[src/rtl/safe_mode_fsm_pkg.sv]
// Shared types for the safe-mode sequencing FSM: state encoding, configuration
// encodings and the master-core index helper.
package safe_mode_fsm_pkg;

    localparam int NCORES_MAX = 3;

    typedef enum logic [2:0] {
        IDLE      = 3'd0,
        BOOT      = 3'd1,
        RUN       = 3'd2,
        HALT_REQ  = 3'd3,
        SYNC_WAIT = 3'd4,
        RESUME    = 3'd5,
        ERROR     = 3'd6
    } state_e;

    localparam logic [1:0] CFG_TMR    = 2'b00;
    localparam logic [1:0] CFG_DMR    = 2'b01;
    localparam logic [1:0] CFG_SINGLE = 2'b10;

    // Index of a one-hot master select; anything that is not one-hot falls back to core 0.
    function automatic logic [1:0] master_index(input logic [NCORES_MAX-1:0] sel);
        logic [1:0] idx;
        case (sel)
            3'b001:  idx = 2'd0;
            3'b010:  idx = 2'd1;
            3'b100:  idx = 2'd2;
            default: idx = 2'd0;
        endcase
        return idx;
    endfunction

endpackage

[src/rtl/safe_core_mask_gen.sv]
// Combinational core mask: which cores take part in a resync for the current
// redundancy configuration and master selection.
module safe_core_mask_gen
    import safe_mode_fsm_pkg::*;
(
    input  logic [NCORES_MAX-1:0] master_core_i,
    input  logic [1:0]            configuration_i,
    output logic [NCORES_MAX-1:0] mask_o
);

    logic [1:0] master_idx_s;

    assign master_idx_s = master_index(master_core_i);

    // DMR pairs the master with the next core modulo three.
    always_comb begin
        mask_o = 3'b000;
        case (configuration_i)
            CFG_TMR: mask_o = 3'b111;
            CFG_DMR: begin
                case (master_idx_s)
                    2'd0:    mask_o = 3'b011;
                    2'd1:    mask_o = 3'b110;
                    2'd2:    mask_o = 3'b101;
                    default: mask_o = 3'b011;
                endcase
            end
            default: mask_o = 3'b000;
        endcase
    end

endmodule

[src/rtl/safe_mode_fsm.sv]
// Boot release and debug-mode resync sequencer for the TMR/DMR core cluster.
// Optional acknowledge timeout with sticky error: define SAFE_MODE_FSM_TIMEOUT_EN.
module safe_mode_fsm
    import safe_mode_fsm_pkg::*;
#(
    parameter int NCORES            = 3,
    parameter int BOOT_PULSE_CYCLES = 4,
    parameter int HALT_TIMEOUT      = 256
) (
    input  logic              clk_i,
    input  logic              rst_ni,
    input  logic [2:0]        master_core_i,
    input  logic              safe_mode_i,
    input  logic [1:0]        safe_configuration_i,
    input  logic              critical_section_i,
    input  logic              initial_sync_master_i,
    input  logic              start_i,
    input  logic              end_sw_routine_i,
    input  logic [NCORES-1:0] core_halted_i,
    output logic [NCORES-1:0] debug_req_o,
    output logic              start_boot_o,
    output logic              en_ext_debug_o,
    output logic              busy_o,
    output logic              error_o
);

    localparam int BOOT_W = (BOOT_PULSE_CYCLES > 1) ? $clog2(BOOT_PULSE_CYCLES) : 1;
    localparam logic [BOOT_W-1:0] BOOT_LOAD = BOOT_W'(BOOT_PULSE_CYCLES - 1);

    if (NCORES != NCORES_MAX || BOOT_PULSE_CYCLES < 1 || HALT_TIMEOUT < 1 || HALT_TIMEOUT > 512) begin : g_bad_param
        $error("safe_mode_fsm: unsupported parameter combination");
    end

    state_e                state_r;
    logic [BOOT_W-1:0]     boot_cnt_r;
    logic [NCORES-1:0]     mask_r;
    logic [NCORES-1:0]     mask_s;
    logic                  start_q_r;
    logic                  sync_q_r;
    logic                  start_rise_s;
    logic                  sync_rise_s;
    logic [NCORES-1:0]     debug_req_r;
    logic                  start_boot_r;
    logic                  en_ext_debug_r;
    logic                  busy_r;
    logic                  error_r;
`ifdef SAFE_MODE_FSM_TIMEOUT_EN
    localparam logic [8:0] WAIT_LAST = 9'(HALT_TIMEOUT - 1);
    logic [8:0]            wait_cnt_r;
`endif

    safe_core_mask_gen u_mask_gen (
        .master_core_i   (master_core_i),
        .configuration_i (safe_configuration_i),
        .mask_o          (mask_s)
    );

    assign start_rise_s = start_i & ~start_q_r;
    assign sync_rise_s  = initial_sync_master_i & ~sync_q_r;

    // Edge-detect history for the start and resync request inputs.
    always_ff @(posedge clk_i or negedge rst_ni) begin
        if (!rst_ni) begin
            start_q_r <= 1'b0;
            sync_q_r  <= 1'b0;
        end else begin
            start_q_r <= start_i;
            sync_q_r  <= initial_sync_master_i;
        end
    end

    // Sequencer: state, counters, latched mask and registered outputs decoded from the current state.
    always_ff @(posedge clk_i or negedge rst_ni) begin
        if (!rst_ni) begin
            state_r        <= IDLE;
            boot_cnt_r     <= '0;
            mask_r         <= '0;
            debug_req_r    <= '0;
            start_boot_r   <= 1'b0;
            en_ext_debug_r <= 1'b0;
            busy_r         <= 1'b0;
            error_r        <= 1'b0;
`ifdef SAFE_MODE_FSM_TIMEOUT_EN
            wait_cnt_r     <= 9'd0;
`endif
        end else if (!start_i) begin
            // Abort beats everything, including a pending error.
            state_r        <= IDLE;
            boot_cnt_r     <= '0;
            mask_r         <= '0;
            debug_req_r    <= '0;
            start_boot_r   <= 1'b0;
            en_ext_debug_r <= 1'b0;
            busy_r         <= 1'b0;
            error_r        <= 1'b0;
`ifdef SAFE_MODE_FSM_TIMEOUT_EN
            wait_cnt_r     <= 9'd0;
`endif
        end else begin
            debug_req_r    <= '0;
            start_boot_r   <= 1'b0;
            en_ext_debug_r <= 1'b0;
            busy_r         <= (state_r != IDLE) && (state_r != RUN);
            error_r        <= 1'b0;
            case (state_r)
                IDLE: begin
                    if (start_rise_s) begin
                        state_r    <= BOOT;
                        boot_cnt_r <= BOOT_LOAD;
                    end else begin
                        state_r    <= IDLE;
                    end
                end
                BOOT: begin
                    start_boot_r <= 1'b1;
                    if (boot_cnt_r == '0) begin
                        state_r    <= RUN;
                    end else begin
                        boot_cnt_r <= boot_cnt_r - BOOT_W'(1);
                    end
                end
                RUN: begin
                    if (sync_rise_s && safe_mode_i && critical_section_i && (mask_s != '0)) begin
                        state_r    <= HALT_REQ;
                        mask_r     <= mask_s;
`ifdef SAFE_MODE_FSM_TIMEOUT_EN
                        wait_cnt_r <= 9'd0;
`endif
                    end else begin
                        state_r    <= RUN;
                    end
                end
                HALT_REQ: begin
                    debug_req_r    <= mask_r;
                    en_ext_debug_r <= 1'b1;
                    if ((core_halted_i & mask_r) == mask_r) begin
                        state_r    <= SYNC_WAIT;
`ifdef SAFE_MODE_FSM_TIMEOUT_EN
                    end else if (wait_cnt_r == WAIT_LAST) begin
                        state_r    <= ERROR;
                    end else begin
                        wait_cnt_r <= wait_cnt_r + 9'd1;
`else
                    end else begin
                        state_r    <= HALT_REQ;
`endif
                    end
                end
                SYNC_WAIT: begin
                    debug_req_r    <= mask_r;
                    en_ext_debug_r <= 1'b1;
                    if (end_sw_routine_i) begin
                        state_r    <= RESUME;
`ifdef SAFE_MODE_FSM_TIMEOUT_EN
                        wait_cnt_r <= 9'd0;
`endif
                    end else begin
                        state_r    <= SYNC_WAIT;
                    end
                end
                RESUME: begin
                    if ((core_halted_i & mask_r) == '0) begin
                        state_r    <= RUN;
`ifdef SAFE_MODE_FSM_TIMEOUT_EN
                    end else if (wait_cnt_r == WAIT_LAST) begin
                        state_r    <= ERROR;
                    end else begin
                        wait_cnt_r <= wait_cnt_r + 9'd1;
`else
                    end else begin
                        state_r    <= RESUME;
`endif
                    end
                end
                ERROR: begin
`ifdef SAFE_MODE_FSM_TIMEOUT_EN
                    error_r <= 1'b1;
                    state_r <= ERROR;
`else
                    state_r <= IDLE;
`endif
                end
                default: begin
                    state_r <= IDLE;
                end
            endcase
        end
    end

    assign debug_req_o    = debug_req_r;
    assign start_boot_o   = start_boot_r;
    assign en_ext_debug_o = en_ext_debug_r;
    assign busy_o         = busy_r;
    assign error_o        = error_r;

endmodule
[config.mk]
export PLATFORM = asap7
export DESIGN_NAME = safe_mode_fsm
export DESIGN_NICKNAME = d
export VERILOG_FILES = /design/src/rtl/safe_mode_fsm_pkg.sv /design/src/rtl/safe_core_mask_gen.sv /design/src/rtl/safe_mode_fsm.sv
export SDC_FILE = /design/constraint.sdc
export NUM_CORES = 1
export LEC_CHECK = 0
export BUFFER_PORTS_ARGS = -buffer_cell BUFx2_ASAP7_75t_R
export CAP_MARGIN = 20
export CORE_MARGIN = 3
export CORE_UTILIZATION = 50
export CORNER = TC
export DETAILED_ROUTE_END_ITERATION = 8
export PLACE_DENSITY = 0.75
export SYNTH_ARGS = -nofsm -noshare
export SYNTH_HDL_FRONTEND = slang
export SYNTH_SLANG_ARGS = --single-unit
[constraint.sdc]
# times in ps, capacitances in fF
create_clock -name clk_i -period 400 [get_ports clk_i]
set_input_delay 40 -clock clk_i [delete_from_list [all_inputs] [get_ports clk_i]]
set_output_delay 40 -clock clk_i [all_outputs]
set_load 0.5 [all_outputs]
==> results.sh, run 1 <==
export IMPL_synth_area_leaders="DFFASRHQNx1, INVx1, NAND2x1"
export IMPL_cp_start_kind="flop"
export IMPL_drt_iter0_drc=16
export IMPL_finalMaxSlewViolations=0
export IMPL_wl_m4_um=48
export IMPL_fillers=132
export IMPL_hp_class="in2reg"
export IMPL_n_antenna_cell=0
export IMPL_die_x_um=11.01
export IMPL_final_setup_tns_ps=0
export IMPL_cp_required_ps=426
export IMPL_status="completed"
export IMPL_cp_end_kind="flop"
export IMPL_synth_largest_area_cell="DFFASRHQNx1"
export IMPL_initial_utilization_pct=54.99
export IMPL_ios=22
export IMPL_cp_arrival_ps=250
export IMPL_cap_violations=0
export IMPL_placed_cell_area_um2=15.21
export IMPL_gp_congestion=0.4718
export IMPL_yosysWarnings=1
export IMPL_hpwl_um=204.1
export IMPL_dpl_cell_count=151
export IMPL_rsz0062_at_grt="false"
export IMPL_wl_per_cell_um=1.522
export IMPL_track_usage_pct=2.481
export IMPL_place_ws_ps=182.9
export IMPL_overflow=0
export IMPL_critPathMaxFanout=8
export IMPL_synth_most_common_cell="INVx1"
export IMPL_viasPerCell=5.433
export IMPL_cts_reportedPaths_clkPinSlew_ps=29
export IMPL_netlist_instances=86
export IMPL_crit_type="reg2reg"
export IMPL_cts_sinks=16
export IMPL_dieArea_um2=121.2
export IMPL_htree_levels=1
export IMPL_clock_path_buffers=2
export IMPL_dr_pass1_iters=3
export IMPL_dominantRegCellSynth="DFFASRHQNx1"
export IMPL_first_global_vias=871
export IMPL_vias=853
export IMPL_cts_setup_buffers=0
export IMPL_ir_worst_vdd_uv=2788
export IMPL_final_period_utilization_pct=56.01
export IMPL_tightest_slew_ps=88.70
export IMPL_setup_viol=0
export IMPL_die_y_um=11.01
export IMPL_drive_above_1_share_pct=34.96
export IMPL_leakage_nw=10.19
export IMPL_yosysSeqAreaShare_pct=48.37
export IMPL_syn_area_per_cell_um2=0.1458
export IMPL_ys_seq_elements=16
export IMPL_syn_cell_area_um2=12.54
export IMPL_fin_crit_ps=224.1
export IMPL_port_buffers=20
export IMPL_area_delta_synth_final_pct=25.58
export IMPL_finalClockSkew_ps=4.092
export IMPL_row_count=17
export IMPL_nNetsFinal=139
export IMPL_cts_root_buf="BUFx2"
export IMPL_cts_made_buffers=3
export IMPL_grt_pass1_wl_um=390
export IMPL_fin_area_um2=15.75
export IMPL_setup_slack_ps=175.9
export IMPL_grt_max_degree=17
export IMPL_power_density_nw_per_um2=4956
export IMPL_synth_top_area_share_pct=48.37
export IMPL_finalHoldViolCount=0
export IMPL_synth_cell_types=28
export IMPL_routed_wl_um=239
export IMPL_antenna_left=0
export IMPL_drc=0
export IMPL_finish_utilization_pct=69.05
export IMPL_wl_m2_um=62
export IMPL_async_flop_share_pct=100.0
export IMPL_synth_common_cells="INVx1, DFFASRHQNx1, NAND2x1"
export IMPL_fmax_mhz=4463
export IMPL_cts_tree="done"
export IMPL_clock_latency_ps=44
export IMPL_core_area_um2=22.80
export IMPL_dr_wl_m3_um=109
export IMPL_fin_cells=157
export IMPL_relSlewSlack_pct=72.28
[cells in the final DEF (no fill, tap or decap), drive strengths merged, types with 2 or more instances in the layout]
cell type | synthesis | final
NAND2 | 6 | 6
AND5 | 2 | 2
AO21 | 3 | 3
OR3 | 4 | 4
NOR2 | 5 | 5
INV | 19 | 19
OA211 | 4 | 4
AND2 | 3 | 3
AO32 | 3 | 3
OA21 | 3 | 3
AOI21 | 2 | 2
AND4 | 2 | 2
BUF | 4 | 26
DFFASRHQN | 16 | 16
TIEHI | 1 | 16
[sequential cells by signal (all words and copies together) (netlist names)]
name,count
en_ext_debug_o,1
start_q_r,1
start_boot_o,1
boot_cnt_r,2
sync_q_r,1
state_r,3
busy_o,1
mask_r,3
debug_req_o,3
[worst paths after layout]
path	slack [ps]	from	end	cells after the start
max in group asynchronous	366	rst_ni	debug_req_o[1]	2
min in group asynchronous	12	rst_ni	sync_q_r	2
min reg2reg	62	mask_r[0]	debug_req_o[0]	1
max reg2reg	176	state_r[0]	mask_r[1]	4
max	176	state_r[0]	mask_r[1]	4
min	6	start_i	start_q_r	1
[metrics by stage]
stage          hold slack, ps  power, mW
2_1_floorplan           18.84    0.04464
3_3_place_gp            47.48    0.04807
3_5_place_dp            47.90    0.04822
4_1_cts                 6.455    0.07846
5_1_grt                 3.782    0.08121
6_report                6.308    0.07804
[routing by layer]
layer | global-route usage, % | vias to the layer above | part of all wire, %
M1 | - | 341 | -
M2 | 3.687 | 447 | 26
M3 | 4.688 | 54 | 46
M4 | 2.777 | 11 | 20
M5 | 1.186 | 0 | 7.1
M6 | 0 | 0 | 0
M7 | 0 | - | 0
[critical path, cell delays in order, from the launching register on]
cell and delay [ps]:
DFFASRHQNx1 95, NAND2x1 24, NOR2x1 20, AND4x1 38, AO32x1 28
[power breakdown]
part	internal, mW	switching, mW	total, mW
sequential	0.0307	0.00249	0.0332
combinational	0.00656	0.00784	0.0144
clock	0.0161	0.0143	0.0304
total	0.0534	0.0247	0.0780
[layout make-up]
| class | count | area (um^2) | area share (%) |
|---|---|---|---|
| Timing Repair Buffer | 22 | 1.604 | 10.19 |
| Sequential cell | 16 | 6.065 | 38.52 |
| Inverter | 19 | 0.8894 | 5.648 |
| Tie cell | 17 | 0.7436 | 4.722 |
| Clock buffer | 4 | 0.3937 | 2.500 |
| Tap cell | 34 | 0.9914 | 6.296 |
| Multi-Input combinational cell | 45 | 5.059 | 32.13 |
[timing repair]
action / 4_1_cts / 5_1_grt
resized for setup: 0 / 0
hold buffers: 2 / 0
hold endpoints to repair: 17 / 0
[cells by family after synthesis]
kind of cell / Yosys count / share of synthesized area [%]
other: 2 / 0.6977
DFF: 16 / 48.37
buffers and inverters: 23 / 10.58
and+or+nand+nor: 27 / 23.14
AOI/OAI and AO/OA: 18 / 17.21
Power figures use the tool's default switching activity.
==> run 2, diff against run 1 <==
--- a/config.mk
+++ b/config.mk
@@ -8,10 +8,10 @@
 export BUFFER_PORTS_ARGS = -buffer_cell BUFx2_ASAP7_75t_R
 export CAP_MARGIN = 20
 export CORE_MARGIN = 3
-export CORE_UTILIZATION = 50
+export CORE_UTILIZATION = 48
 export CORNER = TC
 export DETAILED_ROUTE_END_ITERATION = 8
-export PLACE_DENSITY = 0.75
+export PLACE_DENSITY = 0.76
 export SYNTH_ARGS = -nofsm -noshare
 export SYNTH_HDL_FRONTEND = slang
 export SYNTH_SLANG_ARGS = --single-unit
==> constraint.sdc (replaced) <==
# times in ps, capacitances in fF
create_clock -name clk_i -period 180 [get_ports clk_i]
set_input_delay 18 -clock clk_i [delete_from_list [all_inputs] [get_ports clk_i]]
set_output_delay 18 -clock clk_i [all_outputs]
set_load 0.5 [all_outputs]
==> run 2 against run 1 <==
The run now ends with setup timing unresolved. Core utilization rose by 3.2 points. Clock power rose by 120%. Critical path depth did not move. Critical endpoint is now state_r[2]. Combinational power rose to 3.2 times the previous value. Hold slack got worse by 0.43 ps. Final area rose by 13%. Via count rose by 7.5%. Worst setup slack got worse by 200 ps. Sequential share of layout area fell by 4.5 points. Critical path type unchanged. Cell count rose by 14%. Fmax rose by 12%.
==> results.sh, run 2 (synthesis gave the netlist of run 1 again) <==
export IMPL_antenna_left=0
export IMPL_cp_required_ps=219
export IMPL_fmax_mhz=5014
export IMPL_total_power_uw=183.8
export IMPL_row_count=18
export IMPL_tightest_slew_ps=66.73
export IMPL_n_antenna_cell=0
export IMPL_wl_m2_um=74
export IMPL_hpwl_um=220
export IMPL_clock_path_buffers=2
export IMPL_htree_levels=1
export IMPL_fillers=130
export IMPL_fin_crit_ps=199.4
export IMPL_setup_viol=13
export IMPL_cp_arrival_ps=238
export IMPL_gp_congestion=0.4837
export IMPL_finalMaxSlewViolations=0
export IMPL_setup_slack_ps=-19.45
export IMPL_cts_sinks=16
export IMPL_final_cell_mix="BUFx2, DFFASRHQNx1, TIEHIx1, INVx1, BUFx3"
export IMPL_hp_class="in2async"
export IMPL_power_density_nw_per_um2=10310
export IMPL_cts_made_buffers=3
export IMPL_cts_root_buf="BUFx2"
export IMPL_finalClockSkew_ps=3.531
export IMPL_dpl_cell_count=165
export IMPL_track_usage_pct=2.631
export IMPL_cp_end_kind="flop"
export IMPL_multiInputGateArea_um2=5.190
export IMPL_wl_per_cell_um=1.458
export IMPL_leakage_nw=14.24
export IMPL_grt_max_degree=17
export IMPL_ios=22
export IMPL_layout_commonest_cell="BUFx2"
export IMPL_rr_worst_depth=4
export IMPL_port_buffers=20
export IMPL_finalHoldViolCount=0
export IMPL_die_x_um=11.11
export IMPL_placed_cell_area_um2=16.46
export IMPL_core_area_um2=24.67
export IMPL_initial_utilization_pct=50.83
export IMPL_cp_start_kind="flop"
export IMPL_vias=917
export IMPL_status="finished, violations left"
export IMPL_cap_violations=0
export IMPL_ir_worst_vdd_uv=5030
export IMPL_relSlewSlack_pct=79.15
export IMPL_drt_iter0_drc=10
export IMPL_viasPerCell=5.123
export IMPL_finish_utilization_pct=72.28
export IMPL_rsz0062_at_grt="true"
export IMPL_highest_signal_layer="M5"
export IMPL_seqCellArea_um2=6.065
export IMPL_die_y_um=11.11
export IMPL_violations="setup timing"
export IMPL_crit_type="reg2reg"
export IMPL_drc=0
export IMPL_dieArea_um2=123.5
export IMPL_final_period_utilization_pct=110.8
export IMPL_drive_above_1_share_pct=46.85
export IMPL_wl_m4_um=44
export IMPL_clock_latency_ps=43
export IMPL_critPathMaxFanout=3
export IMPL_dr_wl_m3_um=127
export IMPL_dr_pass1_iters=2
export IMPL_nNetsFinal=159
export IMPL_routed_wl_um=261
export IMPL_overflow=0
export IMPL_fin_cells=179
export IMPL_first_global_vias=908
export IMPL_fin_area_um2=17.83
export IMPL_cts_tree="done"
export IMPL_area_delta_synth_final_pct=42.21
export IMPL_grt_pass1_wl_um=412
export IMPL_cts_reportedPaths_clkPinSlew_ps=28
==> run 2: timing repair <==
item	in CTS	in global routing
endpoints found under the hold margin	19	0
setup endpoints to repair	11	12
resized for setup	1	3
setup buffers	3	1
hold buffers	6	0
pin swaps	11	4
gates cloned	0	0
==> run 2: worst paths after layout <==
path,from,slack [ps],end
worst max-delay path,mask_r[1],-19,state_r[2]
worst min-delay path,rst_ni,6,mask_r[1]
worst max register to register,mask_r[1],-19,state_r[2]
worst min register to register,mask_r[0],77,debug_req_o[0]
max in group asynchronous,rst_ni,152,sync_q_r
min in group clk_i,initial_sync_master_i,9,sync_q_r
==> run 2: critical path: stages, from the launching register on <==
cell and delay, ps:
DFFASRHQNx1 70, INVx1 16, AO222x2 48, OA211x2 34
OA21x2 26
==> run 2: per-layer routing <==
layer,global-route usage (%),up-vias
M7,0,-
M6,0,0
M5,1.016,0
M4,2.632,13
M3,5.263,42
M2,4.048,481
M1,-,381
==> run 2: report_power, final <==
| group | internal (mW) | switching, mW | total (mW) | leakage [nW] |
|---|---|---|---|---|
| combinational | 0.0226 | 0.0233 | 0.0459 | 11.4 |
| clock | 0.0357 | 0.0317 | 0.0674 | 0.443 |
| sequential | 0.0683 | 0.00225 | 0.0706 | 2.38 |
==> run 2: area by class of cell <==
| class | instances | area share (%) |
|---|---|---|
| sequential | 16 | 34.01 |
| multi-input combinational | 45 | 29.11 |
| timing repair buffer | 42 | 19.46 |
| tap | 36 | 5.887 |
| inverter | 19 | 5.151 |
| tie | 17 | 4.170 |
| clock buffer | 4 | 2.208 |
==> run 2: metrics by stage <==
stage                     hold slack [ps]  TNS [ps]  setup slack, ps
final                               5.881    -137.8           -19.45
after global placement              25.51    -98.43           -13.94
after CTS                           6.073    -125.5           -18.35
after global routing                7.872    -212.7           -23.95
after detailed placement            26.19    -122.3           -17.08
after floorplan                    -3.163    -126.9           -15.07
==> run 3, diff against run 2 <==
--- a/config.mk
+++ b/config.mk
@@ -12,6 +12,7 @@
 export CORNER = TC
 export DETAILED_ROUTE_END_ITERATION = 8
 export PLACE_DENSITY = 0.76
+export SKIP_CTS_REPAIR_TIMING = 1
 export SYNTH_ARGS = -nofsm -noshare
 export SYNTH_HDL_FRONTEND = slang
 export SYNTH_SLANG_ARGS = --single-unit
==> run 3 against run 2 <==
The run still ends with setup timing unresolved. Clock power about the same. Clock skew about the same. Routed wire length increased by 0.77%. Power decreased by 0.92%. Non-clock buffer count is 1 lower. Count of clock-buffer cells in the layout unchanged. Final area fell by 1.1%. Die area is the same. Critical path depth unchanged. First-iteration DRC count grew 50%. Sequential cell count did not move. Via count up 0.44%. Largest cell class unchanged.
==> results.sh, run 3 (synthesis gave the netlist of run 1 again) <==
export IMPL_power_density_nw_per_um2=10330
export IMPL_n_antenna_cell=0
export IMPL_layout_commonest_cell="BUFx2"
export IMPL_r2r_start="mask_r[1]"
export IMPL_swShare_pct=31.39
export IMPL_ios=22
export IMPL_gp_congestion=0.4837
export IMPL_drt_iter0_drc=15
export IMPL_cp_end_kind="flop"
export IMPL_fin_area_um2=17.63
export IMPL_antenna_left=0
export IMPL_final_cell_mix="BUFx2, DFFASRHQNx1, TIEHIx1, INVx1, BUFx3"
export IMPL_routed_wl_um=263
export IMPL_viasPerCell=5.174
export IMPL_clockPowerShare_pct=37.1
export IMPL_cp_required_ps=219
export IMPL_leakage_nw=13.79
export IMPL_first_global_vias=867
export IMPL_wl_per_cell_um=1.478
export IMPL_relSlewSlack_pct=79.07
export IMPL_finalHoldViolCount=0
export IMPL_tightest_slew_ps=66.97
export IMPL_crit_type="reg2reg"
export IMPL_dieArea_um2=123.5
export IMPL_setup_slack_ps=-19.68
export IMPL_rr_worst_depth=4
export IMPL_pwr_share_seq_pct=38.8
export IMPL_fin_cells=178
export IMPL_status="finished, violations left"
export IMPL_hpwl_um=220
export IMPL_finalMaxSlewViolations=0
export IMPL_total_power_uw=182.2
export IMPL_clock_path_buffers=2
export IMPL_setup_viol=13
export IMPL_internal_power_uw=125.0
export IMPL_p_switching_uw=57.17
export IMPL_clock_latency_ps=43
export IMPL_placed_cell_area_um2=16.46
export IMPL_fin_crit_ps=199.7
export IMPL_cts_root_buf="BUFx2"
export IMPL_hp_class="in2async"
export IMPL_rsz0062_at_grt="true"
export IMPL_port_buffers=20
export IMPL_violations="setup timing"
export IMPL_grt_pass1_wl_um=392
export IMPL_fmax_mhz=5008
export IMPL_htree_levels=1
export IMPL_r2r_end="state_r[2]"
export IMPL_area_delta_synth_final_pct=40.58
export IMPL_final_setup_tns_ps=-164.4
export IMPL_dpl_cell_count=165
export IMPL_drive_above_1_share_pct=46.48
export IMPL_cts_tree="done"
export IMPL_ir_worst_vdd_uv=4991
export IMPL_cap_violations=0
export IMPL_cp_start_kind="flop"
export IMPL_critPathMaxFanout=3
export IMPL_die_y_um=11.11
export IMPL_grt_max_degree=17
export IMPL_combPwrFrac_pct=24.1
export IMPL_cts_reportedPaths_clkPinSlew_ps=28
export IMPL_cts_made_buffers=3
export IMPL_final_period_utilization_pct=110.9
export IMPL_nNetsFinal=158
export IMPL_overflow=0
export IMPL_cp_arrival_ps=239
export IMPL_finalClockSkew_ps=3.517
export IMPL_initial_utilization_pct=50.83
export IMPL_r2r_slack_ps=-20
export IMPL_core_area_um2=24.67
export IMPL_row_count=18
export IMPL_cts_sinks=16
export IMPL_drc=0
export IMPL_dr_pass1_iters=2
export IMPL_die_x_um=11.11
export IMPL_track_usage_pct=2.514
export IMPL_vias=921
export IMPL_critPathLaunch="mask_r[1]"
export IMPL_timing_hold_ws_ps=6.400
run 3: cell count changes in the layout (fill, tap and decap cells not counted):
| cell | before | now |
|---|---|---|
| BUFx6f | 3 | 2 |
| AND2x4 | 1 | 0 |
| AND2x2 | 2 | 3 |
run 3: per-layer routing:
layer	share of wire (%)	vias to the layer above	wire (um)	GRT usage, %
M1	-	379	-	-
M7	0	-	0	0
M5	8.0	0	21	1.376
M2	29	476	75	4.133
M4	17	13	46	2.404
M6	0	0	0	0
M3	46	53	120	4.581
run 3: through the flow:
| stage | setup slack, ps | util, % |
|---|---|---|
| 6_report | -19.68 | 71.45 |
| 5_1_grt | -24.37 | 71.45 |
| 4_1_cts | -19.69 | 68.32 |
| 3_5_place_dp | -17.08 | 66.73 |
| 3_3_place_gp | -13.94 | 66.73 |
| 2_1_floorplan | -15.07 | - |
run 3: worst max path at each step:
| stage | end | slack [ps] | cells after the start |
|---|---|---|---|
| floorplan | state_r[0] | -15 | 4 |
| global placement | state_r[1] | -14 | 4 |
| detailed placement | boot_cnt_r[0] | -17 | 5 |
| global route | state_r[2] | -24 | 4 |
| CTS | boot_cnt_r[0] | -20 | 5 |
| finish | state_r[2] | -20 | 4 |
run 3: worst max-delay path: stages (launching register included):
cell         delay (ps)
DFFASRHQNx1          70
INVx1                17
AO222x2              49
OA211x2              34
OA21x2               26
run 3: power by group through the flow:
stage / sequential, mW / combinational [mW] / clock, mW
floorplan: 0.0729 / 0.0264 / 0
global placement: 0.0726 / 0.0398 / 0
detailed placement: 0.0727 / 0.0405 / 0
CTS: 0.0706 / 0.0406 / 0.0683
global route: 0.0708 / 0.0464 / 0.0710
finish: 0.0706 / 0.0439 / 0.0677
run 3: final cells by class:
type,count,area (um^2)
tie cells,17,0.7436
multi-input cells,45,5.132
inverters,19,0.9185
well taps,36,1.050
clock buffers,4,0.3937
fillers,131,7.042
repair buffers,41,3.324
flip-flops and latches,16,6.065
